File: src/rtl/led_pkg.sv
// Shared encodings for the LED pattern generator.
// Mode codes and the heartbeat frame; frame bit p is the LED level at phase p.
package led_pkg;

  typedef logic [1:0] mode_t;

  localparam mode_t MODE_OFF       = 2'b00;
  localparam mode_t MODE_ON        = 2'b01;
  localparam mode_t MODE_BLINK     = 2'b10;
  localparam mode_t MODE_HEARTBEAT = 2'b11;

  localparam logic [7:0] HB_FRAME = 8'b0000_0101;

endpackage

File: src/rtl/led_prescaler.sv
// Free-running clock prescaler: tick is high for one cycle out of every DIV.
// With DIV=1 the counter never leaves 0 and tick stays high.
module led_prescaler #(
  parameter int unsigned DIV   = 500000,
  parameter int unsigned CNT_W = (DIV > 1) ? $clog2(DIV) : 1
) (
  input  logic clk,
  input  logic rst,
  output logic tick
);

  localparam logic [CNT_W-1:0] CntMax = CNT_W'(DIV - 1);

  logic [CNT_W-1:0] cnt_q, cnt_d;

  assign tick = (cnt_q == CntMax);

  always_comb begin
    cnt_d = cnt_q + CNT_W'(1);
    if (tick) begin
      cnt_d = '0;
    end
  end

  always_ff @(posedge clk) begin
    if (rst) begin
      cnt_q <= '0;
    end else begin
      cnt_q <= cnt_d;
    end
  end

endmodule

File: src/rtl/led_pattern_gen.sv
// LED pattern generator: OFF/ON/BLINK/HEARTBEAT, mode changes applied on prescaler ticks.
// Define LED_PATTERN_HEARTBEAT_EN for a true heartbeat; otherwise mode 11 acts as BLINK.
module led_pattern_gen
  import led_pkg::*;
#(
  parameter int unsigned DIV   = 500000,
  parameter int unsigned CNT_W = (DIV > 1) ? $clog2(DIV) : 1
) (
  input  logic       clk,
  input  logic       rst,
  input  logic [1:0] mode,
  input  logic       mode_load,
  output logic       busy,
  output logic       tick,
  output logic       led_out
);

`ifdef LED_PATTERN_HEARTBEAT_EN
  localparam int unsigned PhaseW = 3;
`else
  localparam int unsigned PhaseW = 1;
`endif

  typedef logic [PhaseW-1:0] phase_t;

  function automatic logic pat(mode_t m, phase_t p);
    logic r;
    case (m)
      MODE_OFF:       r = 1'b0;
      MODE_ON:        r = 1'b1;
`ifdef LED_PATTERN_HEARTBEAT_EN
      MODE_HEARTBEAT: r = HB_FRAME[p];
`endif
      default:        r = ~p[0];
    endcase
    return r;
  endfunction

  logic   pend_q, pend_d;
  mode_t  pend_mode_q, pend_mode_d;
  mode_t  cur_mode_q, cur_mode_d;
  phase_t phase_q, phase_d;
  phase_t phase_inc;
  logic   led_q, led_d;

  led_prescaler #(
    .DIV   (DIV),
    .CNT_W (CNT_W)
  ) u_prescaler (
    .clk  (clk),
    .rst  (rst),
    .tick (tick)
  );

  always_comb begin
    pend_d      = pend_q;
    pend_mode_d = pend_mode_q;
    cur_mode_d  = cur_mode_q;
    phase_d     = phase_q;
    led_d       = led_q;
    phase_inc   = phase_q + phase_t'(1);

    if (tick) begin
      // A load landing on the tick defers the switch to the following tick.
      if (pend_q && !mode_load) begin
        cur_mode_d = pend_mode_q;
        phase_d    = '0;
        led_d      = pat(pend_mode_q, '0);
        pend_d     = 1'b0;
      end else begin
        phase_d = phase_inc;
        led_d   = pat(cur_mode_q, phase_inc);
      end
    end

    if (mode_load) begin
      pend_d      = 1'b1;
      pend_mode_d = mode;
    end
  end

  always_ff @(posedge clk) begin
    if (rst) begin
      pend_q      <= 1'b0;
      pend_mode_q <= MODE_OFF;
      cur_mode_q  <= MODE_OFF;
      phase_q     <= '0;
      led_q       <= 1'b0;
    end else begin
      pend_q      <= pend_d;
      pend_mode_q <= pend_mode_d;
      cur_mode_q  <= cur_mode_d;
      phase_q     <= phase_d;
      led_q       <= led_d;
    end
  end

  assign busy    = pend_q;
  assign led_out = led_q;

endmodule
File: config.mk
export PLATFORM = asap7
export DESIGN_NAME = led_pattern_gen
export DESIGN_NICKNAME = d
export VERILOG_FILES = /design/src/rtl/led_pkg.sv /design/src/rtl/led_prescaler.sv /design/src/rtl/led_pattern_gen.sv
export SDC_FILE = /design/constraint.sdc
export NUM_CORES = 1
export LEC_CHECK = 0
export BUFFER_PORTS_ARGS = -buffer_cell BUFx2_ASAP7_75t_R
export CORE_MARGIN = 2
export CORE_UTILIZATION = 60
export CORNER = WC
export CTS_CLUSTER_DIAMETER = 40
export CTS_CLUSTER_SIZE = 20
export DETAILED_ROUTE_END_ITERATION = 16
export PLACE_DENSITY = 0.8
export RECOVER_POWER = 50
export SLEW_MARGIN = 20
export SYNTH_ARGS = -nofsm -noshare
export SYNTH_HDL_FRONTEND = slang
export SYNTH_SLANG_ARGS = --single-unit
File: constraint.sdc
# times in ps, capacitances in fF
create_clock -name clk -period 730 [get_ports clk]
set_clock_uncertainty 5 [all_clocks]
set_input_delay 146 -clock clk [delete_from_list [all_inputs] [get_ports clk]]
set_output_delay 146 -clock clk [all_outputs]
set_load 2 [all_outputs]
==> qor.csv, run 1 <==
metric,value,unit
number of global-route vias before repair,1181,
DPL Wire Length,228,microns
Buf/Inv on CP,1,
post_cts resized,0,
crit path to,tick,
core area,30.3,sq um
# setup viols final,0,
Gate Count Post-Synth,147,
CTS tree,done,
Crit path depth,4,
die span in y,9.69,microns
GPL Wtd Cong,0.489,
Netlist cell types,24,
WL per Instance,1.58,microns
Worst Path Required,579,ps
Overall Global Routing Usage,0.0373,
synthesized area,19.5,sq um
fin crit share,0.760,
type of the worst min-delay path,input pin to flip-flop,
CP Class,flip-flop to output port,
CP Max Fanout,6,
starting density of the core,0.641,
#FFs+latches synth,26,
critical path startpoint category,flip-flop,
via count,1248,
ys async rst share,0,
worst reg2reg endpoint,u_prescaler.cnt_q[13],
clock slew at reported path FFs,60,ps
PwrDens,2480,nW/um^2
# rows,20,
placed cell count,183,
warning count from the yosys run,1,
Max Cap Viol,0,
io pins,8,
placed cell area,19.9,sq um
remaining antenna violation count,0,
worst slew pin tran,102,ps
CTS Buf Count,3,
RSZ-0062 raised after global routing,false,
first-pass GRT wire length,486,microns
CP max-delay cell,DFFHQNx1,
largest net degree at the start of global routing,18,
Synth-to-Final Area Change,3.52,%
Max Freq,1.80,GHz
top cell family by delay on the critical path,simple AND/OR/NAND/NOR gates,
NumNets Final,153,
clock tree sinks,26,
sequential area share after synthesis,0.390,
CP startpoint,u_prescaler.cnt_q[0],
Root Buffer,BUFx2,
drt first pass iters,2,
top_reg_cell synth,DFFHQNx1,
Post-Syn Area per Cell,0.132,sq um
DR vias/cell,6.71,
CTS H-tree lvls,1,
post-route cell area,20.1,sq um
setup TNS,0,ps
most frequent cells in the layout,"DFFHQNx1 (26), INVx1 (15), NAND2x1 (12), AND3x1 (12)",
crit-path max cell delay,118,ps
"commonest non-fill, non-tap cell in the layout",DFFHQNx1,
Final Hold Viols,0,
Period minus WS final,555,ps
Die X,9.69,microns
CTS max path bufs,2,
Worst slew margin,0.682,
area of the die,94.0,sq um
1st-iter DRT viols,34,
run status,"complete, no violations",
Final Instance Count excl. Fillers,186,
Port Buffers,7,
critical path cell sequence,"OR4x1, NOR2x1, AND4x1, BUFx2",
ant diodes,0,
reg2reg start,u_prescaler.cnt_q[0],
critical path data arrival time,404,ps
Crit. End Element,output port,
DRC Markers,0,
GRT overflow,0,
# hold bufs at CTS,0,
DRT Wirelength,293,microns
reg2reg setup slack,238,ps
postcts setup bufs,0,
Final Slew Violations,0,
static leakage,233,nW
layout cell share with drive strength beyond 1,0.247,
Max rail drop VDD,1.70,mV
Post-Syn Nets,152,
FF-to-FF path depth,4,
Clock Latency Late Sink,72,ps
==> kinds of logic (layout without fill, tap and decap cells) <==
| family | Yosys count | after routing | share of synthesized area |
|---|---|---|---|
| xor gates and xnor gates | 3 | 3 | 0.0247 |
| DFF | 26 | 26 | 0.390 |
| and+or+nand+nor | 69 | 69 | 0.335 |
| buffers and inverters | 26 | 25 | 0.0960 |
| AOI/OAI and AO/OA | 23 | 23 | 0.154 |
==> stage by stage <==
step | total power, mW | setup WS (ps) | hold WS [ps] | utilization
global route | 0.0511 | 160 | 81.1 | 0.664
finish | 0.0499 | 175 | 82.4 | 0.664
global placement | 0.0391 | 256 | 97.4 | 0.657
floorplan | 0.0386 | 275 | 94.0 | -
detailed placement | 0.0392 | 248 | 98.8 | 0.657
CTS | 0.0502 | 173 | 82.5 | 0.664
==> synthesized netlist by cell type, types with 4 or more instances <==
master / n / area, sq um
OR2x2: 7 / 0.612
AND4x1: 5 / 0.510
AND3x1: 12 / 1.05
AND5x1: 4 / 0.467
INVx1: 15 / 0.656
BUFx6f: 5 / 0.729
DFFHQNx1: 26 / 7.58
OR4x1: 10 / 1.02
OAI21x1: 9 / 1.05
OA211x2: 6 / 0.700
OR3x1: 6 / 0.525
AND2x2: 5 / 0.437
OR5x1: 5 / 0.583
BUFx2: 5 / 0.365
NAND2x1: 12 / 1.05
==> power by group <==
part           switching, mW  leakage [nW]  internal [mW]
combinational        0.00141           163        0.00172
sequential          0.000717          67.2         0.0336
clock                0.00883          2.83        0.00334
total                 0.0110           233         0.0387
==> state kept, by name, indices dropped and copies added (netlist names) <==
signal	flops
u_prescaler.cnt_q	19
pend_mode_q	2
busy	1
cur_mode_q	2
led_out	1
phase_q	1
==> worst min-delay path by stage <==
| stage | slack [ps] | end | cells after the start | start |
|---|---|---|---|---|
| 5_1_grt | 81 | led_out | 2 | rst |
| 6_report | 82 | led_out | 2 | rst |
| 2_1_floorplan | 94 | led_out | 2 | led_out |
| 3_5_place_dp | 99 | u_prescaler.cnt_q[3] | 2 | u_prescaler.cnt_q[3] |
| 4_1_cts | 83 | led_out | 2 | rst |
| 3_3_place_gp | 97 | u_prescaler.cnt_q[3] | 2 | u_prescaler.cnt_q[3] |
==> per-layer routing <==
layer | wire length [microns] | track usage | vias to the layer above
M4 | 14 | 0.0112 | 11
M3 | 149 | 0.0768 | 38
M5 | 11 | 0.0139 | 0
M6 | 0 | 0 | 0
M7 | 0 | 0 | -
M1 | - | - | 522
M2 | 119 | 0.0783 | 677
==> cell type report <==
cell class / instances / area (sq um)
Timing Repair Buffer: 7 / 0.510
Multi-Input combinational cell: 95 / 10.0
Inverter: 15 / 0.656
Fill cell: 155 / 10.2
Clock buffer: 3 / 0.219
Tap cell: 40 / 1.17
Sequential cell: 26 / 7.58
==> worst reg2reg max path: cells and delay by family (launching register included) <==
family | cells | stage delay [ps]
flip-flops | 1 | 118
AND/OR/NAND/NOR | 2 | 219
AO/OA/AOI/OAI | 2 | 151
No activity file was read; power rests on OpenSTA's default activity.
==> inputs of run 2 (changes only) <==
--- a/config.mk
+++ b/config.mk
@@ -5,14 +5,15 @@
 export SDC_FILE = /design/constraint.sdc
 export NUM_CORES = 1
 export LEC_CHECK = 0
+export ABC_AREA = 1
 export BUFFER_PORTS_ARGS = -buffer_cell BUFx2_ASAP7_75t_R
 export CORE_MARGIN = 2
-export CORE_UTILIZATION = 60
+export CORE_UTILIZATION = 54
 export CORNER = WC
 export CTS_CLUSTER_DIAMETER = 40
 export CTS_CLUSTER_SIZE = 20
 export DETAILED_ROUTE_END_ITERATION = 16
-export PLACE_DENSITY = 0.8
+export PLACE_DENSITY = 0.76
 export RECOVER_POWER = 50
 export SLEW_MARGIN = 20
 export SYNTH_ARGS = -nofsm -noshare
==> constraint.sdc (replaced) <==
# times in ps, capacitances in fF
create_clock -name clk -period 466 [get_ports clk]
set_clock_uncertainty 5 [all_clocks]
set_input_delay 93.2 -clock clk [delete_from_list [all_inputs] [get_ports clk]]
set_output_delay 93.2 -clock clk [all_outputs]
set_load 2 [all_outputs]
==> qor.csv, run 2 <==
metric,value,unit,change
top_reg_cell synth,DFFHQNx1,,
largest net degree at the start of global routing,16,,-2
post-synthesis simple-gate area fraction,0.398,,+0.0626
layout cell share with drive strength beyond 1,0.305,,+0.0584
max FFs per register,19,,unchanged
drt first pass iters,2,,unchanged
Port Buffers,7,,unchanged
fill count,191,,+23%
Post-Syn Nets,175,,+15%
Worst slew margin,0.520,,-0.162
clock tree sinks,26,,unchanged
RSZ-0062 raised after global routing,false,,
worst slew pin tran,154,ps,+52.0 ps
static leakage,297,nW,+28%
Netlist cell types,25,,+4.2%
setup TNS,0,ps,unchanged
number of global-route vias before repair,1320,,+12%
grt M3 use,0.0769,,about the same
Die X,10.3,microns,+6.7%
XOR/XNOR Fraction of Synth Area,0.0295,,+0.00477
PwrDens,3380,nW/um^2,+36%
most frequent cells in the layout,"BUFx2 (31), DFFHQNx1 (26), INVx1 (24)",,
leading area contributor after synthesis,DFFHQNx1,,
Clock Latency Late Sink,77,ps,+4 ps
remaining antenna violation count,0,,unchanged
1st-iter DRT viols,28,,-18%
DPL Wire Length,243,microns,+6.7%
compound-gate portion of the synthesized area,0.146,,-0.00821
Post-synth top cells,"INVx1 (27), DFFHQNx1 (26), NOR2x1 (22)",,
Final Hold Viols,0,,unchanged
Final Instance Count excl. Fillers,244,,+31%
CP Class,flip-flop to output port,,
synthesized area,21.7,sq um,+12%
CP Max Fanout,2,,-4
warning count from the yosys run,1,,unchanged
GPL Wtd Cong,0.506,,+3.5%
io pins,8,,unchanged
Synth-to-Final Area Change,15.2,%,
# rows,22,,+10%
area fraction of the dominant cell type after synthesis,0.349,,-0.0410
Final Slew Violations,0,,unchanged
largest family of logic cells by synthesized area,simple AND/OR/NAND/NOR gates,,
M4 usage,0.0148,,+0.00353
Max Freq,2.24,GHz,
GRT overflow,0,,unchanged
Worst Path Required,368,ps,-211 ps
top-count cell post-synth,INVx1,,
CTS max path bufs,2,,unchanged
Crit. End Element,output port,,
"commonest non-fill, non-tap cell in the layout",BUFx2,,
Post-Syn Area per Cell,0.128,sq um,-3.4%
utilization after layout,0.673,,+0.00926
CTS H-tree lvls,1,,unchanged
Reg area,7.58,sq um,unchanged
sequential area share after synthesis,0.349,,-0.0410
core area,37.2,sq um,+23%
clock slew at reported path FFs,70,ps,+10 ps
M2 Wirelength,117,microns,-1.7%
ys async rst share,0,,unchanged
ant diodes,0,,unchanged
WL per Instance,1.29,microns,-18%
post-route cell area,25.0,sq um,+24%
NumNets Final,206,,+35%
Max rail drop VDD,1.19,mV,-30%
run status,"complete, no violations",,
grt M2 use,0.0735,,-0.00487
Period minus WS final,447,ps,
# setup viols final,0,,unchanged
DRC Markers,0,,unchanged
CTS tree,done,,
#FFs+latches synth,26,,unchanged
Overall Global Routing Usage,0.0365,,-0.000777
placed cell count,220,,+20%
Area contributors post-synth,"DFFHQNx1 (35%), NOR2x1 (8.9%), NAND2x1 (7.6%), INVx1 (5.4%), OAI21x1 (5.4%)",,
via count,1443,,+16%
fin crit share,0.960,,
GRT Max-Usage Layer,M3,,
Gate Count Post-Synth,170,,+16%
critical path data arrival time,349,ps,-55 ps
Root Buffer,BUFx2,,
first-pass GRT wire length,534,microns,+9.9%
Max Cap Viol,0,,unchanged
total power,0.0847,mW,+70%
adder-cell share of the synthesized area,0,,unchanged
starting density of the core,0.584,,-0.0571
wire length on M3,162,microns,+8.7%
biggest regs,"u_prescaler.cnt_q x19, cur_mode_q x2, pend_mode_q x2",,
type of the worst min-delay path,input pin to flip-flop,,
DR vias/cell,5.91,,-12%
CTS Buf Count,3,,unchanged
die span in y,10.3,microns,+6.7%
Largest Register,u_prescaler.cnt_q,,
footprint of the multi-input gates,12.4,sq um,+24%
M4 WL,28,microns,+100%
DRT Wirelength,314,microns,+7.2%
area of the die,107,sq um,+14%
critical path startpoint category,flip-flop,,
placed cell area,23.3,sq um,+17%
-- run 2: kinds of logic after synthesis --
family,Yosys count
buffers and inverters,31
AO/OA/AOI/OAI,28
XOR/XNOR,4
flip-flops,26
AND/OR/NAND/NOR,81
-- run 2: critical path, stage by stage, from the launching register on --
cell and delay, ps:
DFFHQNx1 99, NOR2x1 29, AND3x1 43, NAND2x1 18
NOR2x1 20, AND2x2 32, BUFx2 30
-- run 2: path summary, 6_finish.rpt --
kind	from	to	slack, ps	cells after the start
worst min register to register	led_out	led_out	71	1
worst min-delay path	rst	busy	24	2
worst max register to register	u_prescaler.cnt_q[2]	u_prescaler.cnt_q[14]	38	8
worst max-delay path	u_prescaler.cnt_q[17]	tick	19	6
-- run 2: timing repair --
item	CTS	global route
pin swaps	2	1
endpoints found under the setup margin	1	1
setup buffers	12	8
resized for setup	1	2
cloned	0	0
hold buffers	0	0
-- run 2: final cells by class --
class	instances	area share
clock buffers	4	0.0134
inverters	29	0.0559
multi-input cells	113	0.495
flip-flops and latches	26	0.303
well taps	44	0.0512
repair buffers	28	0.0815
-- run 2: metrics by stage --
stage | worst slack, ps | hold slack, ps
2_1_floorplan | 69.5 | 69.4
3_3_place_gp | 56.0 | 72.5
3_5_place_dp | 48.0 | 72.7
4_1_cts | 0.283 | 23.1
5_1_grt | 0.909 | 19.9
6_report | 18.8 | 23.8
-- run 2: layer usage --
layer  vias to the layer above  part of all wire
M1                         604                 -
M2                         768              0.37
M3                          64              0.52
M4                           7             0.089
M5                           0             0.016
M6                           0                 0
M7                           -                 0
-- run 2: where the power goes --
part / leakage, nW / internal, mW / switching [mW] / total, mW
logic: 225 / 0.00299 / 0.00385 / 0.00707
clock network: 4.71 / 0.00826 / 0.0157 / 0.0240
registers: 67.2 / 0.0528 / 0.000796 / 0.0536
total: 297 / 0.0640 / 0.0204 / 0.0847
==> inputs of run 3 (changes only) <==
--- a/config.mk
+++ b/config.mk
@@ -7,13 +7,15 @@
 export LEC_CHECK = 0
 export ABC_AREA = 1
 export BUFFER_PORTS_ARGS = -buffer_cell BUFx2_ASAP7_75t_R
+export CELL_PAD_IN_SITES_DETAIL_PLACEMENT = 0
+export CELL_PAD_IN_SITES_GLOBAL_PLACEMENT = 2
 export CORE_MARGIN = 2
-export CORE_UTILIZATION = 54
+export CORE_UTILIZATION = 36
 export CORNER = WC
 export CTS_CLUSTER_DIAMETER = 40
 export CTS_CLUSTER_SIZE = 20
 export DETAILED_ROUTE_END_ITERATION = 16
-export PLACE_DENSITY = 0.76
+export PLACE_DENSITY_LB_ADDON = 0.1
 export RECOVER_POWER = 50
 export SLEW_MARGIN = 20
 export SYNTH_ARGS = -nofsm -noshare
==> qor.csv, run 3 (synthesis gave the netlist of run 2 again) <==
metric,value,unit,change
CP Max Fanout,2,,unchanged
CP Class,flip-flop to output port,,
DRC Markers,0,,unchanged
RSZ-0062 raised after global routing,true,,
PwrDens,3300,nW/um^2,-2.4%
1st-iter DRT viols,31,,+11%
GPL Wtd Cong,0.526,,+3.8%
Largest Register,u_prescaler.cnt_q,,
wire length on M3,171,microns,+5.6%
M2 Wirelength,172,microns,+47%
Hold EP,cur_mode_q[1],,
CTS Buf Count,3,,unchanged
Final Hold Viols,0,,unchanged
Port Buffers,7,,unchanged
Reg area,7.58,sq um,unchanged
footprint of the multi-input gates,12.5,sq um,+0.47%
io pins,8,,unchanged
clock tree sinks,26,,unchanged
Max Cap Viol,0,,unchanged
# rows,28,,+27%
# hold bufs at CTS,0,,unchanged
Clock Latency Late Sink,78,ps,+2 ps
clock slew at reported path FFs,75,ps,+5 ps
core area,58.0,sq um,+56%
# setup viols final,0,,unchanged
Final Slew Violations,0,,unchanged
top cell family by delay on the critical path,simple AND/OR/NAND/NOR gates,,
run status,"complete, no violations",,
DRT Wirelength,373,microns,+19%
crit-path max cell delay,102,ps,+3 ps
Overall Global Routing Usage,0.0347,,-0.00187
net load switching power,0.0214,mW,+5.2%
drt first pass iters,3,,+1
switch share,0.257,,+0.0158
critical path startpoint category,flip-flop,,
hold path cells,2,,unchanged
type of the worst min-delay path,input pin to flip-flop,,
Max Freq,2.25,GHz,+0.55%
CTS max path bufs,2,,unchanged
top routing layer in use,M5,,
Synth-to-Final Area Change,16.6,%,
Crit. End Element,output port,,
worst reg2reg endpoint,u_prescaler.cnt_q[12],,
worst hold path startpoint,rst,,
first-pass GRT wire length,629,microns,+18%
CTS H-tree lvls,1,,unchanged
CTS tree,done,,
cell-internal power,0.0618,mW,-3.4%
starting density of the core,0.375,,-0.209
via count,1403,,-2.8%
Worst slew margin,0.492,,-0.0275
Die X,11.8,microns,+14%
Final WS setup,21.3,ps,+2.44 ps
DR vias/cell,5.52,,-6.6%
WL per Instance,1.47,microns,+14%
Period minus WS final,445,ps,-2.44 ps
Setup WS pre-CTS,58.8,ps,+10.8 ps
remaining antenna violation count,0,,unchanged
worst slew pin tran,162,ps,+8.81 ps
layout cell share with drive strength beyond 1,0.303,,-0.00197
max FFs per register,19,,unchanged
ant diodes,0,,unchanged
NumNets Final,204,,-0.97%
number of global-route vias before repair,1390,,+5.3%
DPL Wire Length,269,microns,+11%
largest net degree at the start of global routing,16,,unchanged
die span in y,11.8,microns,+14%
Root Buffer,BUFx2,,
static leakage,298,nW,+0.19%
Max rail drop VDD,0.914,mV,-23%
critical path data arrival time,347,ps,-2 ps
biggest regs,"u_prescaler.cnt_q x19, cur_mode_q x2, pend_mode_q x2",,
CP max-delay cell,DFFHQNx1,,
most frequent cells in the layout,"BUFx2 (28), DFFHQNx1 (26), INVx1 (24)",,
GRT overflow,0,,unchanged
"commonest non-fill, non-tap cell in the layout",BUFx2,,
Buf/Inv on CP,2,,+1
M4 WL,23,microns,-18%
reg2reg start,u_prescaler.cnt_q[2],,
sequential share of power,0.642,,+0.009
Worst Path Required,368,ps,about the same
critical path cell sequence,"INVx2, AND4x1, NAND2x1, NOR2x1, AND2x2, BUFx6f",,
fill count,323,,+69%
total power,0.0836,mW,-1.3%
FF-to-FF path depth,7,,-1
reg2reg setup slack,51,ps,+12 ps
Comb pwr share,0.085,,+0.002
fin crit share,0.954,,-0.00524
clock network fraction of total power,0.273,,-0.010
area of the die,139,sq um,+29%
[run 3: cell types whose count changed in the layout (fill, tap and decap cells not counted)]
cell	before	now
BUFx2	31	28
NOR2x1	23	22
BUFx4f	1	0
BUFx6f	0	1
INVx3	0	1
NOR2x2	1	2
[run 3: cell type report]
cell class | count | share of cell area
clock buffers | 3 | 0.00863
repair buffers | 26 | 0.0777
well taps | 56 | 0.0644
inverters | 29 | 0.0552
flip-flops and latches | 26 | 0.299
multi-input cells | 113 | 0.492
clock inverters | 1 | 0.00288
[run 3: how the worst max path moves through the flow]
stage	startpoint	endpoint	slack, ps	cells after the start
global route	u_prescaler.cnt_q[4]	tick	-0.3	6
finish	u_prescaler.cnt_q[13]	tick	21	6
CTS	u_prescaler.cnt_q[18]	tick	11	6
detailed placement	u_prescaler.cnt_q[0]	u_prescaler.cnt_q[2]	59	6
global placement	u_prescaler.cnt_q[0]	u_prescaler.cnt_q[4]	60	6
floorplan	u_prescaler.cnt_q[0]	u_prescaler.cnt_q[17]	69	7
[run 3: metal layers]
| metal | vias up | GRT usage |
|---|---|---|
| M7 | - | 0 |
| M6 | 0 | 0 |
| M5 | 0 | 0.00866 |
| M4 | 6 | 0.0125 |
| M3 | 40 | 0.0650 |
| M2 | 757 | 0.0823 |
| M1 | 600 | - |
[run 3: metrics by stage]
stage / instance area [sq um] / hold WS (ps) / std cells / setup TNS, ps / utilization
after global placement: 23.6 / 72.5 / 232 / 0 / 0.407
after CTS: 25.2 / 19.1 / 253 / 0 / 0.434
after global routing: 25.3 / 16.3 / 254 / -0.337 / 0.437
after detailed placement: 23.6 / 73.8 / 232 / 0 / 0.407
after floorplan: 21.7 / 69.4 / 170 / 0 / -
final: 25.3 / 20.9 / 254 / 0 / 0.437
[run 3: worst reg2reg max path: cells and delay by family, from the launching register on]
family / cells / stage delay (ps)
xor gates and xnor gates: 1 / 55
DFF: 1 / 102
and+or+nand+nor: 4 / 143
buffers and inverters: 2 / 88
[run 3: timing repair]
item | 4_1_cts | 5_1_grt
setup endpoints to repair | 1 | 1
hold endpoints to repair | 0 | 0
resized for setup | 2 | 3
setup buffers | 17 | 1
pin swaps | 3 | 4
[run 3: power by group through the flow]
stage	combinational, mW	sequential, mW	clock [mW]
floorplan	0.00571	0.0560	0
global placement	0.00650	0.0560	0
detailed placement	0.00653	0.0560	0
CTS	0.00717	0.0537	0.0235
global route	0.00753	0.0538	0.0254
finish	0.00713	0.0537	0.0228
